**src/rtl/matrix_mult_ctrl.sv**
```systemverilog
// Command-side controller for the 4x4x16 matrix unit: fetch two operands, run the unit, write back.
// Define MMC_TIMEOUT_EN to add an EXEC watchdog that raises err and skips writeback.
module matrix_mult_ctrl #(
    parameter int ADDR_W  = 12,
    parameter int TIMEOUT = 64
) (
    input  logic              clk,
    input  logic              reset,
    input  logic              start,
    input  logic [ADDR_W-1:0] src1_addr,
    input  logic [ADDR_W-1:0] src2_addr,
    input  logic [ADDR_W-1:0] dst_addr,
    output logic              busy,
    output logic              cmd_done,
    output logic              err,
    output logic [ADDR_W-1:0] mem_addr,
    output logic              mem_rd,
    input  logic [15:0]       mem_rdata,
    output logic              mem_wr,
    output logic [15:0]       mem_wdata,
    output logic [255:0]      mu_m1,
    output logic [255:0]      mu_m2,
    output logic              mu_enable,
    input  logic              mu_done,
    input  logic [255:0]      mu_result
);

    typedef enum logic [2:0] {
        S_IDLE,
        S_READ,
        S_DRAIN,
        S_EXEC,
        S_WRITE,
        S_FIN
    } state_t;

    localparam int EXEC_W = $clog2(TIMEOUT + 1);

    state_t            state;
    logic [ADDR_W-1:0] src1_q;
    logic [ADDR_W-1:0] src2_q;
    logic [ADDR_W-1:0] dst_q;
    logic [4:0]        cnt;
    logic [EXEC_W-1:0] exec_cnt;
    logic              cap_valid;
    logic [4:0]        cap_idx;
    logic [255:0]      result_q;

    logic [4:0]        cnt_next;
    logic [ADDR_W-1:0] rd_base;
    logic              done_seen;
    logic              timed_out;

    assign cnt_next  = cnt + 5'd1;
    assign rd_base   = cnt_next[4] ? src2_q : src1_q;
    // The first EXEC cycle has exec_cnt == 0; done is only honoured after it.
    assign done_seen = mu_done && (exec_cnt != '0);

`ifdef MMC_TIMEOUT_EN
    assign timed_out = (exec_cnt == EXEC_W'(TIMEOUT - 1));
`else
    assign timed_out = 1'b0;
`endif

    always_ff @(posedge clk or negedge reset) begin
        if (!reset) begin
            // NOTE: operand and result registers are reset as well, because
            // mu_m1/mu_m2 are visible outputs that must read 0 after reset.
            state     <= S_IDLE;
            src1_q    <= '0;
            src2_q    <= '0;
            dst_q     <= '0;
            cnt       <= '0;
            exec_cnt  <= '0;
            cap_valid <= 1'b0;
            cap_idx   <= '0;
            result_q  <= '0;
            busy      <= 1'b0;
            cmd_done  <= 1'b0;
            err       <= 1'b0;
            mem_addr  <= '0;
            mem_rd    <= 1'b0;
            mem_wr    <= 1'b0;
            mem_wdata <= '0;
            mu_m1     <= '0;
            mu_m2     <= '0;
            mu_enable <= 1'b0;
        end else begin
            cmd_done  <= 1'b0;
            cap_valid <= mem_rd;
            cap_idx   <= cnt;

            // Read data arrives one cycle after its request; slot index travels with it.
            if (cap_valid) begin
                if (cap_idx[4]) mu_m2[16*cap_idx[3:0] +: 16] <= mem_rdata;
                else            mu_m1[16*cap_idx[3:0] +: 16] <= mem_rdata;
            end

            case (state)
                S_IDLE: begin
                    if (start) begin
                        src1_q   <= src1_addr;
                        src2_q   <= src2_addr;
                        dst_q    <= dst_addr;
                        err      <= 1'b0;
                        busy     <= 1'b1;
                        mem_rd   <= 1'b1;
                        mem_addr <= src1_addr;
                        cnt      <= '0;
                        state    <= S_READ;
                    end
                end
                S_READ: begin
                    if (cnt == 5'd31) begin
                        mem_rd <= 1'b0;
                        state  <= S_DRAIN;
                    end else begin
                        cnt      <= cnt_next;
                        mem_addr <= rd_base + ADDR_W'(cnt_next[3:0]);
                    end
                end
                S_DRAIN: begin
                    mu_enable <= 1'b1;
                    exec_cnt  <= '0;
                    state     <= S_EXEC;
                end
                S_EXEC: begin
                    if (done_seen) begin
                        // First write word bypasses result_q, which loads on this same edge.
                        result_q  <= mu_result;
                        mu_enable <= 1'b0;
                        mem_wr    <= 1'b1;
                        mem_addr  <= dst_q;
                        mem_wdata <= mu_result[15:0];
                        cnt       <= '0;
                        state     <= S_WRITE;
                    end else if (timed_out) begin
                        err       <= 1'b1;
                        mu_enable <= 1'b0;
                        cmd_done  <= 1'b1;
                        state     <= S_FIN;
                    end else if (exec_cnt != '1) begin
                        exec_cnt <= exec_cnt + EXEC_W'(1);
                    end
                end
                S_WRITE: begin
                    if (cnt == 5'd15) begin
                        mem_wr   <= 1'b0;
                        cmd_done <= 1'b1;
                        state    <= S_FIN;
                    end else begin
                        cnt       <= cnt_next;
                        mem_addr  <= dst_q + ADDR_W'(cnt_next[3:0]);
                        mem_wdata <= result_q[16*cnt_next[3:0] +: 16];
                    end
                end
                S_FIN: begin
                    busy  <= 1'b0;
                    state <= S_IDLE;
                end
                default: state <= S_IDLE;
            endcase
        end
    end

endmodule

```
**config.mk**
```make
export PLATFORM = ihp-sg13g2
export DESIGN_NAME = matrix_mult_ctrl
export DESIGN_NICKNAME = d
export VERILOG_FILES = /design/src/rtl/matrix_mult_ctrl.sv
export SDC_FILE = /design/constraint.sdc
export NUM_CORES = 2
export LEC_CHECK = 0
export BUFFER_PORTS_ARGS = -buffer_cell sg13g2_buf_4
export CAP_MARGIN = 5
export CORE_MARGIN = 20
export CORE_UTILIZATION = 25
export DETAILED_ROUTE_END_ITERATION = 8
export PLACE_DENSITY_LB_ADDON = 0.25
export SKIP_CTS_REPAIR_TIMING = 1
export SLEW_MARGIN = 20
export SYNTH_ARGS = -nofsm -noshare
export SYNTH_HDL_FRONTEND = slang
export SYNTH_SLANG_ARGS = --single-unit
export TNS_END_PERCENT = 50
```
**constraint.sdc**
```tcl
create_clock -name clk -period 2.4 [get_ports clk]
set_input_delay 0.48 -clock clk [delete_from_list [all_inputs] [get_ports clk]]
set_output_delay 0.48 -clock clk [all_outputs]
set_load 0.005 [all_outputs]
```
==> flow_metrics.tcl <==
set metrics [dict create \
    crit_fanout 8 \
    relSlewSlack 0.7029 \
    wl_mm 212.5 \
    final_hold_viol_count 0 \
    syn_to_final_growth_pct 29.67 \
    insertion_delay_ps 380 \
    layout_common_cells "865 x buf_4, 858 x dfrbpq_1, 752 x mux2_1" \
    drv_fanout 1 \
    cp.buffers_inverters 3 \
    reg2reg_slack_ps 250 \
    synth_cell_types 37 \
    cts_buffer_depth 3 \
    cts_buffers 125 \
    status "finished with violations" \
    internal_power_uw 33070 \
    slew_violations 0 \
    p_total_uw 41250 \
    switchingPower_uw 8173 \
    setup_viol 0 \
    drtPass1Iterations 4 \
    crit_path_start_kind "flop" \
    r2r_end "mem_wdata[3]$_DFFE_PN0P_" \
    leakage_uw 11.76 \
    gp_congestion 0.6054 \
    fp.dieH_microns 554.1 \
    grt_overflow 0 \
    first_global_vias 26498 \
    slowest_delay_ps 430 \
    crit_required_ps 2640 \
    crit_top_cell "buf_1" \
    ys.flop_type "dfrbpq_1" \
    cts_max_level 4 \
    vias 23977 \
    crit_chain "buf_1 > buf_1 > buf_1 > mux4_1 > mux4_1 > a21oi_1 > a21oi_1" \
    netlist_instances 2562 \
    hold_class "flop to flop" \
    worstPathArrival_ps 2390 \
    cts_sinks 858 \
    syn-cell-area_sq_um 66080 \
    vdd_drop_max_mv 9.074 \
    drt_iter0_drc 885 \
    p_seq_frac 0.545 \
    r2r-start "cnt[1]$_DFFE_PN0P_" \
    routed_via_density 6.406 \
    grt_start_max_net_pins 17 \
    end_kind "flop" \
    power.density_nw_per_um2 481.4 \
    die_area_sq_um 307100 \
    io_pins 858 \
    startpoint "cnt[1]$_DFFE_PN0P_" \
    final_common_cell "buf_4" \
    antenna_left 0 \
    fin_cells 3743 \
    antenna_found_initial 3 \
    grt_usage 0.08686 \
    worstMarginPinSlew_ps 745.0 \
    path_class "flop to flop" \
    yosysWarnings 1 \
    yosysSeqAreaShare 0.6361 \
    wire_per_inst_microns 56.78 \
    hp-start "cnt[2]$_DFFE_PN0P_" \
    cts_tree "done" \
    layout-drive-gt1-share 0.2837 \
    cts_root_buf "buf_16" \
    coreArea_sq_um 262100 \
    tap_cells 0 \
    die_x_microns 554.1 \
    place_inst 3613 \
    start_util 0.2521 \
    synth_area_per_cell_sq_um 25.79 \
    finClkSkew_ps 16.00 \
    layout.nets 4052 \
    fin_tns_setup_ps 0 \
    period_minus_slack_ps 2147 \
    max_freq_mhz 465.7 \
    dp_hpwl_mm 177.0 \
    timing.final.crit_share 0.8947 \
    switching_share 0.1981 \
    worst-path-stages 7 \
    clk_pin_slew_worst_paths_ps 30 \
    p_comb_frac 0.158 \
    clock_power_share 0.297 \
    endpoint "mem_wdata[3]$_DFFE_PN0P_" \
    syn-num-nets 2874 \
    failed_checks "max-fanout violations" \
    cap_viol_max_count 0 \
    num-fill-cells 16215 \
    reg2reg_depth 7 \
    rows 135 \
    rsz0062_at_grt "no" \
    diodes 0 \
    grt_pass1_wl_mm 280.0 \
    route.detailed.drc 0 \
    synth-seq-cells 858 \
    cp_top_family "buffers and inverters" \
    io_buffers 856 \
    slowest_stage "buf_1" \
]
layout make-up:
class,count,area [sq um],area share
Clock buffer,130,5897,0.06881
Inverter,19,105.2,0.001228
Multi-Input combinational cell,1424,21620,0.2523
Sequential cell,858,42030,0.4905
Tie cell,1,7.258,0.00008469
Timing Repair Buffer,1311,16030,0.1871
cell families (layout without fill, tap and decap cells):
group / after synthesis / count (layout) / share of synthesized area
other: 1 / 1 / 0.0001098
and+or+nand+nor: 363 / 363 / 0.04558
muxes: 822 / 822 / 0.2466
buffers and inverters: 279 / 1460 / 0.03668
AOI/OAI and AO/OA: 229 / 229 / 0.03283
DFF: 858 / 858 / 0.6361
xor gates and xnor gates: 10 / 10 / 0.002196
Yosys cell counts, types with 4 or more instances:
cell,n,area (sq um)
dfrbpq_1,858,42030
mux2_1,752,13640
buf_1,179,1299
nand2_1,141,1023
o21ai_1,134,1216
nor2_1,72,522.5
mux4_1,69,2629
a21oi_1,63,571.5
buf_2,46,417.3
and2_1,33,299.4
nand3_1,30,272.2
nand2b_1,29,263.1
buf_4,27,391.9
a22oi_1,19,206.1
inv_1,18,97.98
nor2b_1,12,108.9
nand3b_1,8,101.6
nor3_1,8,72.58
or2_1,8,72.58
a21o_1,7,88.91
buf_8,7,165.1
nand4_1,7,76.20
xnor2_1,7,101.6
or3_1,4,50.80
per-stage QoR:
stage	cell area [sq um]	utilization	hold slack (ps)	worst slack, ps
2_1_floorplan	66080	-	192.2	573.2
3_3_place_gp	79800	0.3045	222.2	292.2
3_5_place_dp	79800	0.3045	224.6	227.2
4_1_cts	85690	0.3270	179.5	242.8
5_1_grt	85690	0.3270	177.7	99.76
6_report	85690	0.3270	230.4	252.7
power by group through the flow:
stage | sequential (uW) | combinational [uW] | clock (uW)
6_report | 22500 | 6510 | 12200
5_1_grt | 22700 | 7020 | 12800
4_1_cts | 22500 | 6600 | 12300
3_5_place_dp | 22700 | 6590 | 0
3_3_place_gp | 22700 | 6590 | 0
2_1_floorplan | 22300 | 3180 | 0
worst min path at each step:
stage               slack, ps  depth (start not counted)               endpoint
floorplan                 190                          0   cap_idx[4]$_DFF_PN0_
detailed placement        220                          0   cap_idx[2]$_DFF_PN0_
CTS                       180                          2  mu_m2[14]$_DFFE_PN0P_
global route              180                          2  mu_m2[14]$_DFFE_PN0P_
global placement          220                          0   cap_idx[2]$_DFF_PN0_
finish                    230                          0   cap_idx[2]$_DFF_PN0_
sequential cells by signal, summed over array words and instances, names as in the netlist:
register and count:
mu_m1 256, mu_m2 256, result_q 256, mem_wdata 16, dst_q 12, mem_addr 12
src1_q 12, src2_q 12, exec_cnt 7, cap_idx 5, cnt 5, state 3
busy 1, cap_valid 1, cmd_done 1, mem_rd 1, mem_wr 1, mu_enable 1
per-layer routing:
metal	track usage	routed length, microns	vias up
Metal5	0	0	-
Metal2	0.1607	86380	11581
Metal1	-	-	12154
Metal3	0.1826	124400	242
Metal4	0.0007113	1762	0
Power figures use the tool's default switching activity.
